--- src/rtl/overcurrent_supervisor.sv ---
// Overcurrent supervisor: trip -> cooldown -> auto-restart, lockout after too many retries.
// Optional lifetime trip counter enabled by macro OVERCURRENT_TRIP_COUNT_EN.
module overcurrent_supervisor #(
   parameter int unsigned COOLDOWN_CYCLES = 50000,
   parameter int unsigned GOOD_CYCLES     = 250000,
   parameter int unsigned MAX_RETRIES     = 3
) (
   input  logic        clk,
   input  logic        rst_n,
   input  logic        enable_req,
   input  logic        current_high,
   input  logic        fault_clr,
   output logic        power_en,
   output logic        fault,
   output logic        lockout,
   output logic [3:0]  retry_cnt,
   output logic [1:0]  state,
   output logic [15:0] trip_count
);

   localparam int unsigned CNT_MAX = (COOLDOWN_CYCLES > GOOD_CYCLES) ? COOLDOWN_CYCLES : GOOD_CYCLES;
   localparam int unsigned CW      = $clog2(CNT_MAX + 1);
   localparam logic [4:0]  MAX_R   = 5'(MAX_RETRIES);

   typedef enum logic [1:0] {
      ST_IDLE     = 2'd0,
      ST_RUN      = 2'd1,
      ST_COOLDOWN = 2'd2,
      ST_LOCKOUT  = 2'd3
   } state_t;

   state_t         r_state, w_next;
   logic [CW-1:0]  r_cnt, w_cnt_next;
   logic [3:0]     r_retry, w_retry_next;
   logic [4:0]     w_retry_inc;
   logic           r_power_en, r_fault, r_lockout;

   // One counter serves both phases: cooldown length in COOLDOWN, trip-free run length in RUN
   always_comb begin
      w_next       = r_state;
      w_cnt_next   = r_cnt;
      w_retry_next = r_retry;
      w_retry_inc  = {1'b0, r_retry} + 5'd1;
      case (r_state)
         ST_IDLE: begin
            if (enable_req) begin
               w_next     = ST_RUN;
               w_cnt_next = '0;
            end
         end
         ST_RUN: begin
            if (current_high) begin
               w_cnt_next   = '0;
               w_retry_next = (w_retry_inc > 5'd15) ? 4'hF : w_retry_inc[3:0];
               w_next       = (w_retry_inc > MAX_R) ? ST_LOCKOUT : ST_COOLDOWN;
            end else begin
               if (!enable_req) w_next = ST_IDLE;
               if (r_cnt < CW'(GOOD_CYCLES)) begin
                  w_cnt_next = r_cnt + CW'(1);
                  if (r_cnt == CW'(GOOD_CYCLES - 1)) w_retry_next = '0;
               end
            end
         end
         ST_COOLDOWN: begin
            if (r_cnt == CW'(COOLDOWN_CYCLES - 1)) begin
               w_next     = enable_req ? ST_RUN : ST_IDLE;
               w_cnt_next = '0;
            end else begin
               w_cnt_next = r_cnt + CW'(1);
            end
         end
         ST_LOCKOUT: begin
            if (fault_clr && !enable_req) begin
               w_next       = ST_IDLE;
               w_retry_next = '0;
            end
         end
         default: w_next = ST_IDLE;
      endcase
   end

   always_ff @(posedge clk) begin
      if (!rst_n) begin
         r_state    <= ST_IDLE;
         r_cnt      <= '0;
         r_retry    <= '0;
         r_power_en <= 1'b0;
         r_fault    <= 1'b0;
         r_lockout  <= 1'b0;
      end else begin
         r_state    <= w_next;
         r_cnt      <= w_cnt_next;
         r_retry    <= w_retry_next;
         r_power_en <= (w_next == ST_RUN);
         r_fault    <= (w_next == ST_COOLDOWN) || (w_next == ST_LOCKOUT);
         r_lockout  <= (w_next == ST_LOCKOUT);
      end
   end

   assign power_en  = r_power_en;
   assign fault     = r_fault;
   assign lockout   = r_lockout;
   assign retry_cnt = r_retry;
   assign state     = r_state;

`ifdef OVERCURRENT_TRIP_COUNT_EN
   logic        w_trip;
   logic [15:0] r_trip_cnt;

   assign w_trip = (r_state == ST_RUN) && current_high;

   always_ff @(posedge clk) begin
      if (!rst_n)
         r_trip_cnt <= '0;
      else if (w_trip && (r_trip_cnt != 16'hFFFF))
         r_trip_cnt <= r_trip_cnt + 16'd1;
   end

   assign trip_count = r_trip_cnt;
`else
   assign trip_count = '0;
`endif

endmodule

--- config.mk ---
export PLATFORM = ihp-sg13g2
export DESIGN_NAME = overcurrent_supervisor
export DESIGN_NICKNAME = d
export VERILOG_FILES = /design/src/rtl/overcurrent_supervisor.sv
export SDC_FILE = /design/constraint.sdc
export NUM_CORES = 1
export LEC_CHECK = 0
export ABC_AREA = 0
export BUFFER_PORTS_ARGS = -buffer_cell sg13g2_buf_1
export CORE_MARGIN = 25
export CORE_UTILIZATION = 40
export DETAILED_ROUTE_END_ITERATION = 10
export GPL_TIMING_DRIVEN = 1
export PLACE_DENSITY = 0.63
export SYNTH_ARGS = -nofsm -noshare
export SYNTH_HDL_FRONTEND = slang
export SYNTH_SLANG_ARGS = --single-unit
--- constraint.sdc ---
create_clock -name clk -period 1.75 [get_ports clk]
set_clock_uncertainty 0.2 [all_clocks]
set_input_delay 0.0875 -clock clk [delete_from_list [all_inputs] [get_ports clk]]
set_output_delay 0.0875 -clock clk [all_outputs]
set_load 0.01 [all_outputs]
==> impl_metrics.py, run 1 <==
metrics = {
    "logic_synthesis": {
        "synthTopCellsByArea": "dfrbpq_1 (37%), mux2_1 (10%), and2_1 (6.6%)",
        "syn_avg_cell_area_sq_um": 14.73,
        "dominantRegCellSynth": "dfrbpq_1",
        "ys_seq_area_frac": 0.3695,
        "netlist_instances": 234,
        "synth_top_area_frac": 0.3695,
        "ys_types": 31,
        "synth_most_common_cell": "dfrbpq_1",
        "synth_top_cell_by_area": "dfrbpq_1",
        "synth_area_sq_um": 3447,
        "yosysWarningCount": 1,
        "ys_seq_elements": 26,
        "synthTopCellsByCount": "dfrbpq_1 (26), and2_1 (25), nor2_1 (24)",
    },
    "critical_path": {
        "cp-start-kind": "primary input",
        "worst_ep_arrival_time_ns": 1.46,
        "required_ns": 1.64,
        "critPathMaxStageDelay_ns": 0.34,
        "critical_path_class": "in -> reg",
        "cp_max_fo": 8,
        "crit_path_top_delay_cell": "dlygate4sd3_1",
        "crit_chain": "dlygate4sd3_1 > buf_1 > nor3_1 > nor4_2 > buf_2 > nand4_1 > a21oi_1 > mux2_1",
        "crit_path_end_kind": "flip-flop",
    },
    "route": {
        "dr.pass1.iters": 4,
        "metal4_length_microns": 128,
        "metal3_length_mm": 2.795,
        "wirelength_mm": 6.354,
        "vias": 1627,
        "drc": 0,
        "vias_per_cell": 5.649,
        "wire_per_inst_microns": 22.06,
        "wl_metal2_mm": 3.424,
        "antenna_left": 0,
        "drt_iter0_drc": 77,
    },
    "sta": {
        "slew_viol_final": 0,
        "fmax_mhz": 637.4,
        "max_slew_margin": 0.8731,
        "drv_fanout": 0,
        "period_needed_ns": 1.569,
        "tightest_slew_ns": 0.3181,
        "fin_crit_sh": 0.8965,
        "rsz0062_at_grt": "false",
        "setup_ws_ns": 0.1812,
        "fin_tns_setup_ns": 0,
        "setup-violations-final": 0,
        "finalHoldViolations": 0,
    },
    "placed_design": {
        "gp_congestion": 0.5283,
        "numPortBuffers": 13,
        "place_ws_ns": 0.08845,
        "dp_hpwl_mm": 4.950,
    },
    "clock_network": {
        "cts_buffer_depth": 2,
        "cts_tree": "done",
        "insertion_delay_ns": 0.20,
        "cts_root_buf": "buf_4",
        "clock-sinks": 26,
        "clk_pin_slew_ns": 0.05,
        "cts.htree.levels": 2,
        "cts_buffers": 5,
    },
    "global_routing": {
        "grt_pass1_vias": 1636,
        "grt_usage": 0.04406,
        "overflow": 0,
        "grt_pass1_wl_mm": 10.13,
        "antenna_found_initial": 0,
        "grt_max_degree": 9,
    },
    "pwr": {
        "power.leakage_nw": 291.2,
        "ir_drop_mv": 2.322,
        "power_density_nw_per_um2": 301.5,
    },
    "die": {
        "row_count": 24,
        "ios": 30,
        "initial_core_util": 0.4123,
        "dieArea_sq_um": 20400,
        "fp.dieH_microns": 142.8,
        "taps": 0,
        "die-width_microns": 142.8,
        "core_area_sq_um": 8361,
    },
    "cells_and_area": {
        "drive_gt1_frac": 0.09722,
        "nNetsFinal": 293,
        "area_delta_synth_final_pct": 12.00,
        "antennaDiodeCount": 0,
    },
    "status": {
        "status": "finished, final reports clean",
    },
    "hold_path": {
        "hold_path.class": "in -> reg",
    },
    "flow_run": {
        "cap_violations": 0,
    },
}
[cell usage in the layout (no fill, tap or decap), types with 12 or more instances in the layout]
cell type  synthesis  final
and2_1            25     25
nand4_1           12     12
buf_1             19     26
nor2_1            24     24
a21oi_1           13     13
tielo              1     16
a21oi_2           12     12
tiehi              1     26
dfrbpq_1          26     26
mux2_1            19     19
[where the power goes]
group | internal (W) | switching, W | total (W)
sequential | 0.000815 | 0.00000843 | 0.000823
combinational | 0.0000325 | 0.0000657 | 0.0000982
clock | 0.000109 | 0.000133 | 0.000243
[per-stage QoR]
stage	hold WS, ns	cell area (sq um)	cells	power (W)	util
6_report	0.05955	3861	288	0.001164	0.4618
5_1_grt	0.09024	3861	288	0.001211	0.4618
4_1_cts	0.05020	3845	286	0.001172	0.4599
3_5_place_dp	0.08590	3729	277	0.0009280	0.4460
3_3_place_gp	0.07524	3729	277	0.0009271	0.4460
2_1_floorplan	-0.02596	3738	274	0.0009118	-
[registers in the layout, indices dropped and copies added (netlist names)]
signal and flops:
lockout 1, state 2, power_en 1, retry_cnt 4, r_cnt 18
[worst max-delay path: cells and delay by family]
family                 cells  cell delay [ns]
AO/OA/AOI/OAI              1             0.12
buffers and inverters      3             0.65
multiplexers               1             0.18
AND/OR/NAND/NOR            3             0.42
[metal layers]
layer | vias to the layer above | share of wire | track usage
Metal1 | 892 | - | -
Metal2 | 701 | 0.54 | 0.1110
Metal3 | 32 | 0.44 | 0.06986
Metal4 | 2 | 0.020 | 0
Metal5 | - | 0.00094 | 0
[final timing paths]
| path | cells after the start | slack (ns) | end | start |
|---|---|---|---|---|
| setup / recovery | 8 | 0.18 | r_cnt[13] | enable_req |
| hold / removal | 4 | 0.06 | power_en | current_high |
| setup reg to reg | 6 | 0.22 | r_cnt[13] | r_cnt[10] |
| hold reg to reg | 2 | 0.14 | retry_cnt[1] | retry_cnt[1] |
[final cells by class]
| type | instances | area (sq um) |
|---|---|---|
| clock buffers | 5 | 72.58 |
| clock inverters | 2 | 10.89 |
| fillers | 524 | 4500 |
| inverters | 10 | 56.25 |
| multi-input cells | 170 | 1856 |
| flip-flops and latches | 26 | 1274 |
| tie cells | 42 | 304.8 |
| repair buffers | 33 | 286.7 |
[logic make-up after synthesis]
| family | Yosys count | synth area share |
|---|---|---|
| buf+inv | 36 | 0.08790 |
| mux | 19 | 0.1000 |
| simple gates | 113 | 0.3126 |
| other cells | 2 | 0.004211 |
| compound gates | 38 | 0.1258 |
| flops | 26 | 0.3695 |
[what timing repair did]
item	4_1_cts	5_1_grt
setup endpoints to repair	0	4
resized for setup	0	0
setup buffers	0	2
hold buffers	2	0
endpoints found under the hold margin	5	0
Note: power is estimated with default switching activity, not from simulation.
==> inputs of run 2 (changes only) <==
- ABC_AREA: 0 -> 1
- PLACE_DENSITY: 0.63 -> 0.65
- REMOVE_ABC_BUFFERS: unset -> 1
==> impl_metrics.py, run 2 <==
metrics = {
    "status": {
        "status": "finished, final reports clean",
    },
    "sta": {
        "finalHoldViolations": 0,
        "max_slew_margin": 0.9192,
        "setup-violations-final": 0,
        "tightest_slew_ns": 0.2026,
        "fin_tns_setup_ns": 0,
        "fmax_mhz": 612.0,
        "fin_crit_sh": 0.9337,
        "drv_fanout": 0,
        "rsz0062_at_grt": "false",
        "period_needed_ns": 1.634,
        "slew_viol_final": 0,
    },
    "global_routing": {
        "grt_pass1_wl_mm": 7.207,
        "grt_max_degree": 8,
        "antenna_found_initial": 0,
        "overflow": 0,
        "grt_usage": 0.03661,
        "grt_pass1_vias": 1260,
    },
    "logic_synthesis": {
        "ys_seq_area_frac": 0.4718,
        "synthTopCellsByArea": "dfrbpq_1 (47%), nor2_1 (9.1%), nand2_1 (7.8%)",
        "synth_area_sq_um": 2700,
        "syn_avg_cell_area_sq_um": 13.37,
        "synth_most_common_cell": "nor2_1",
        "ys_types": 26,
        "synth_top_area_frac": 0.4718,
        "netlist_instances": 202,
        "synthTopCellsByCount": "nor2_1 (34), nand2_1 (29), dfrbpq_1 (26)",
        "yosysWarningCount": 1,
        "synth_top_cell_by_area": "dfrbpq_1",
        "dominantRegCellSynth": "dfrbpq_1",
        "ys_seq_elements": 26,
    },
    "clock_network": {
        "cts.htree.levels": 2,
        "insertion_delay_ns": 0.19,
        "cts_buffers": 5,
        "cts_tree": "done",
        "cts_buffer_depth": 2,
        "cts_root_buf": "buf_4",
        "clock-sinks": 26,
        "clk_pin_slew_ns": 0.05,
    },
    "cells_and_area": {
        "area_delta_synth_final_pct": 16.20,
        "nNetsFinal": 258,
        "largest_reg_flops": 18,
        "final_cell_mix": "nor2_1 (34), inv_1 (26), nand2_1 (26), tiehi (26), dfrbpq_1 (25)",
        "antennaDiodeCount": 0,
        "final_common_cell": "nor2_1",
        "regMostFlops": "r_cnt",
        "stdcell_count": 253,
        "drive_gt1_frac": 0.08300,
    },
    "route": {
        "metal3_length_mm": 2.016,
        "antenna_left": 0,
        "dr.pass1.iters": 4,
        "wirelength_mm": 4.424,
        "vias_per_cell": 4.949,
        "wire_per_inst_microns": 17.49,
        "drc": 0,
        "drt_iter0_drc": 53,
        "top_layer_used": "Metal4",
        "wl_metal2_mm": 2.332,
        "metal4_length_microns": 75,
        "vias": 1252,
    },
    "placed_design": {
        "gp_congestion": 0.5123,
        "placedCellCount": 241,
        "numPortBuffers": 13,
        "dp_hpwl_mm": 3.645,
    },
    "die": {
        "die-width_microns": 132.2,
        "row_count": 21,
        "fp.dieH_microns": 132.2,
        "initial_core_util": 0.4168,
        "ios": 30,
        "taps": 0,
        "core_area_sq_um": 6477,
        "dieArea_sq_um": 17460,
    },
    "pwr": {
        "power_density_nw_per_um2": 372.5,
        "power.leakage_nw": 212.0,
        "ir_drop_mv": 2.928,
    },
    "critical_path": {
        "worst_ep_arrival_time_ns": 1.51,
        "crit_path_end_kind": "flip-flop",
        "cp_max_fo": 5,
        "cp-start-kind": "flip-flop",
        "critical_path_class": "reg -> reg",
        "required_ns": 1.63,
    },
    "flow_run": {
        "cap_violations": 0,
    },
    "hold_path": {
        "hold_path.class": "in -> reg",
    },
}
-- run 2: cell count changes after synthesis, moves of 4 or more --
cell	change
a21oi_2	-11
and2_1	-25
and3_1	-4
inv_1	+16
mux2_1	-19
nand2_1	+20
nand2b_1	-6
nand3_1	-6
nand4_1	-9
nor2_1	+10
nor2b_1	+6
nor3_1	+15
-- run 2: metrics by stage --
step | utilization | hold slack, ns | setup slack (ns) | total power, W | instance area [sq um]
6_report | 0.4843 | 0.04393 | 0.1160 | 0.001169 | 3137
5_1_grt | 0.4843 | 0.06386 | 0.001223 | 0.001222 | 3137
4_1_cts | 0.4787 | 0.03931 | 0.06017 | 0.001175 | 3101
3_5_place_dp | 0.4608 | 0.09100 | 0.09323 | 0.0009404 | 2985
3_3_place_gp | 0.4608 | 0.09004 | 0.06652 | 0.0009402 | 2985
2_1_floorplan | - | -0.02694 | 0.3758 | 0.0009099 | 2867
-- run 2: what timing repair did --
item / 4_1_cts / 5_1_grt
setup buffers: 0 / 3
endpoints found under the hold margin: 8 / 0
resized for setup: 0 / 5
setup endpoints to repair: 0 / 8
hold buffers: 2 / 0
-- run 2: cells by family after synthesis --
kind of cell,count (synthesis),share of synthesized area
compound gates,16,0.05780
xor+xnor,3,0.01613
buf+inv,43,0.09879
flops,26,0.4718
other cells,2,0.005376
simple gates,112,0.3501
-- run 2: worst max-delay path, cell delays in order, from the launching register on --
cell           delay [ns]
dfrbpq_2             0.21
nor2_1               0.09
nand2_1              0.08
nor3_1               0.11
nand4_1              0.11
nand2_1              0.07
nand2_2              0.07
o21ai_1              0.10
nand2_1              0.06
a21oi_1              0.06
dlygate4sd3_1        0.37
-- run 2: layout make-up --
cell class                 instances  area, sq um
clock inverter                     2        10.89
inverter                          26        145.2
tie                               42        304.8
multi-input combinational        131         1156
timing repair buffer              21        172.4
clock buffer                       5        72.58
fill                             419         3340
sequential                        26         1276
-- run 2: path summary, 6_finish.rpt --
check | slack (ns) | cells past startpoint | endpoint | from
setup / recovery | 0.12 | 10 | retry_cnt[3] | r_cnt[4]
hold / removal | 0.04 | 5 | retry_cnt[2] | current_high
setup reg to reg | 0.12 | 10 | retry_cnt[3] | r_cnt[4]
hold reg to reg | 0.11 | 2 | r_cnt[15] | r_cnt[15]
-- run 2: routing by layer --
metal / vias to the layer above / global-route usage
Metal2: 530 / 0.09022
Metal3: 18 / 0.05961
Metal4: 0 / 0
Metal1: 704 / -
Metal5: - / 0
-- run 2: report_power, final --
group	internal (W)	switching, W
Sequential	0.000824	0.0000108
Clock	0.000109	0.000124
Combinational	0.0000325	0.0000679
==> inputs of run 3 (changes only) <==
- CELL_PAD_IN_SITES_DETAIL_PLACEMENT: unset -> 0
- CELL_PAD_IN_SITES_GLOBAL_PLACEMENT: unset -> 1
- CTS_CLUSTER_DIAMETER: unset -> 120
- PLACE_DENSITY: 0.65 -> 0.81
- SLEW_MARGIN: unset -> 30
==> impl_metrics.py, run 3 (synthesis gave the netlist of run 2 again) <==
metrics = {
    "clock_network": {
        "clk_pin_slew_ns": 0.05,
        "insertion_delay_ns": 0.20,
        "cts_root_buf": "buf_4",
        "cts_buffer_depth": 2,
        "cts_buffers": 5,
        "clock-sinks": 26,
        "cts.htree.levels": 2,
        "cts_tree": "done",
    },
    "route": {
        "vias": 1267,
        "dr.pass1.iters": 4,
        "drc": 0,
        "wire_per_inst_microns": 18.00,
        "antenna_left": 0,
        "vias_per_cell": 5.008,
        "wirelength_mm": 4.555,
        "drt_iter0_drc": 42,
    },
    "cells_and_area": {
        "final_cell_mix": "nor2_1 (32), inv_1 (26), tiehi (26)",
        "regMostFlops": "r_cnt",
        "fill_cells": 393,
        "area_delta_synth_final_pct": 17.00,
        "nNetsFinal": 258,
        "final_common_cell": "nor2_1",
        "fin_util": 0.4877,
        "drive_gt1_frac": 0.1067,
        "final_cell_area_sq_um": 3159,
        "largest_reg_flops": 18,
        "antennaDiodeCount": 0,
    },
    "critical_path": {
        "critical_path_class": "reg -> reg",
        "cp-start-kind": "flip-flop",
        "worst_ep_arrival_time_ns": 1.51,
        "crit_path_end_kind": "flip-flop",
        "rrSetupSlack_ns": 0.12,
        "required_ns": 1.63,
        "cp_max_fo": 5,
        "r2r_start": "r_cnt[4]",
        "worstRegToRegCells": 10,
        "timing.rr.end": "retry_cnt[3]",
    },
    "hold_path": {
        "hp-start": "current_high",
        "min_path_cells": 5,
        "min_to": "retry_cnt[2]",
        "hold_path.class": "in -> reg",
    },
    "global_routing": {
        "grt_pass1_wl_mm": 7.372,
        "grt_pass1_vias": 1291,
        "grt_max_degree": 8,
        "antenna_found_initial": 0,
        "grt_usage": 0.03701,
        "overflow": 0,
    },
    "placed_design": {
        "dp_hpwl_mm": 3.726,
        "gp_congestion": 0.5060,
        "numPortBuffers": 13,
        "post_dp_cell_area_sq_um": 2990,
    },
    "pwr": {
        "ir_drop_mv": 1.777,
        "p_switching_w": 0.0002097,
        "p_comb_frac": 0.086,
        "power_frac_clock": 0.204,
        "intPower_w": 0.0009652,
        "power_density_nw_per_um2": 372.0,
        "p_sw_frac": 0.1785,
        "seq_power_share": 0.710,
        "power.leakage_nw": 214.9,
    },
    "die": {
        "ios": 30,
        "taps": 0,
        "die-width_microns": 132.2,
        "fp.dieH_microns": 132.2,
        "dieArea_sq_um": 17460,
        "row_count": 21,
        "core_area_sq_um": 6477,
        "initial_core_util": 0.4168,
    },
    "status": {
        "status": "finished, final reports clean",
    },
    "sta": {
        "fin_crit_sh": 0.9304,
        "tightest_slew_ns": 0.1944,
        "rsz0062_at_grt": "true",
        "setup-violations-final": 0,
        "period_needed_ns": 1.628,
        "slew_viol_final": 0,
        "drv_fanout": 0,
        "max_slew_margin": 0.9225,
        "fmax_mhz": 614.2,
        "finalHoldViolations": 0,
    },
    "flow_run": {
        "cap_violations": 0,
    },
}
[run 3: through the flow]
| stage | TNS (ns) | std cells | power [W] | setup WS (ns) | hold slack (ns) |
|---|---|---|---|---|---|
| 4_1_cts | 0 | 251 | 0.001177 | 0.02177 | 0.03202 |
| 2_1_floorplan | 0 | 225 | 0.0009099 | 0.3758 | -0.02694 |
| 6_report | 0 | 253 | 0.001175 | 0.1218 | 0.03379 |
| 3_5_place_dp | 0 | 242 | 0.0009411 | 0.06529 | 0.08671 |
| 3_3_place_gp | 0 | 242 | 0.0009406 | 0.08080 | 0.08958 |
| 5_1_grt | -0.01876 | 253 | 0.001222 | -0.01876 | 0.06979 |
[run 3: what timing repair did]
action | in CTS | in global routing
hold buffers | 2 | 0
gates resized for setup | 0 | 12
setup buffers | 0 | 2
endpoints found under the hold margin | 5 | 0
setup endpoints to repair | 0 | 8
[run 3: cell type report]
type,instances,area [sq um],area share
sequential,26,1277,0.4044
multi-input combinational,131,1174,0.3716
tie,42,304.8,0.09650
timing repair buffer,21,174.2,0.05514
inverter,26,145.2,0.04595
clock buffer,5,72.58,0.02298
clock inverter,2,10.89,0.003446
[run 3: layer usage]
| layer | wire, microns | part of all wire | global-route usage |
|---|---|---|---|
| Metal2 | 2345 | 0.51 | 0.08943 |
| Metal3 | 2156 | 0.47 | 0.06163 |
| Metal4 | 52 | 0.011 | 0 |
| Metal5 | 0 | 0 | 0 |
[run 3: power groups by stage]
stage | Sequential [W] | Combinational, W | Clock [W]
floorplan | 0.000847 | 0.0000626 | 0
global placement | 0.000846 | 0.0000948 | 0
detailed placement | 0.000846 | 0.0000946 | 0
CTS | 0.000835 | 0.0000962 | 0.000246
global route | 0.000835 | 0.000116 | 0.000271
finish | 0.000835 | 0.000101 | 0.000240
[run 3: worst max-delay path by stage]
stage	cells after the start	startpoint	to	slack (ns)
after global placement	11	state[0]	r_cnt[3]	0.08
final	10	r_cnt[4]	retry_cnt[3]	0.12
after floorplan	8	state[1]	r_cnt[17]	0.38
after detailed placement	11	state[0]	r_cnt[7]	0.07
after global routing	10	r_cnt[4]	retry_cnt[3]	-0.02
after CTS	10	r_cnt[4]	retry_cnt[3]	0.02
[run 3: critical path, stage by stage (launching register included)]
cell and delay [ns]:
dfrbpq_2 0.21, nor2_2 0.08, nand2_2 0.06, nor3_2 0.07
nand4_1 0.14, nand2_1 0.07, nand2_2 0.07, o21ai_1 0.10
nand2_1 0.07, a21oi_1 0.07, dlygate4sd3_1 0.37
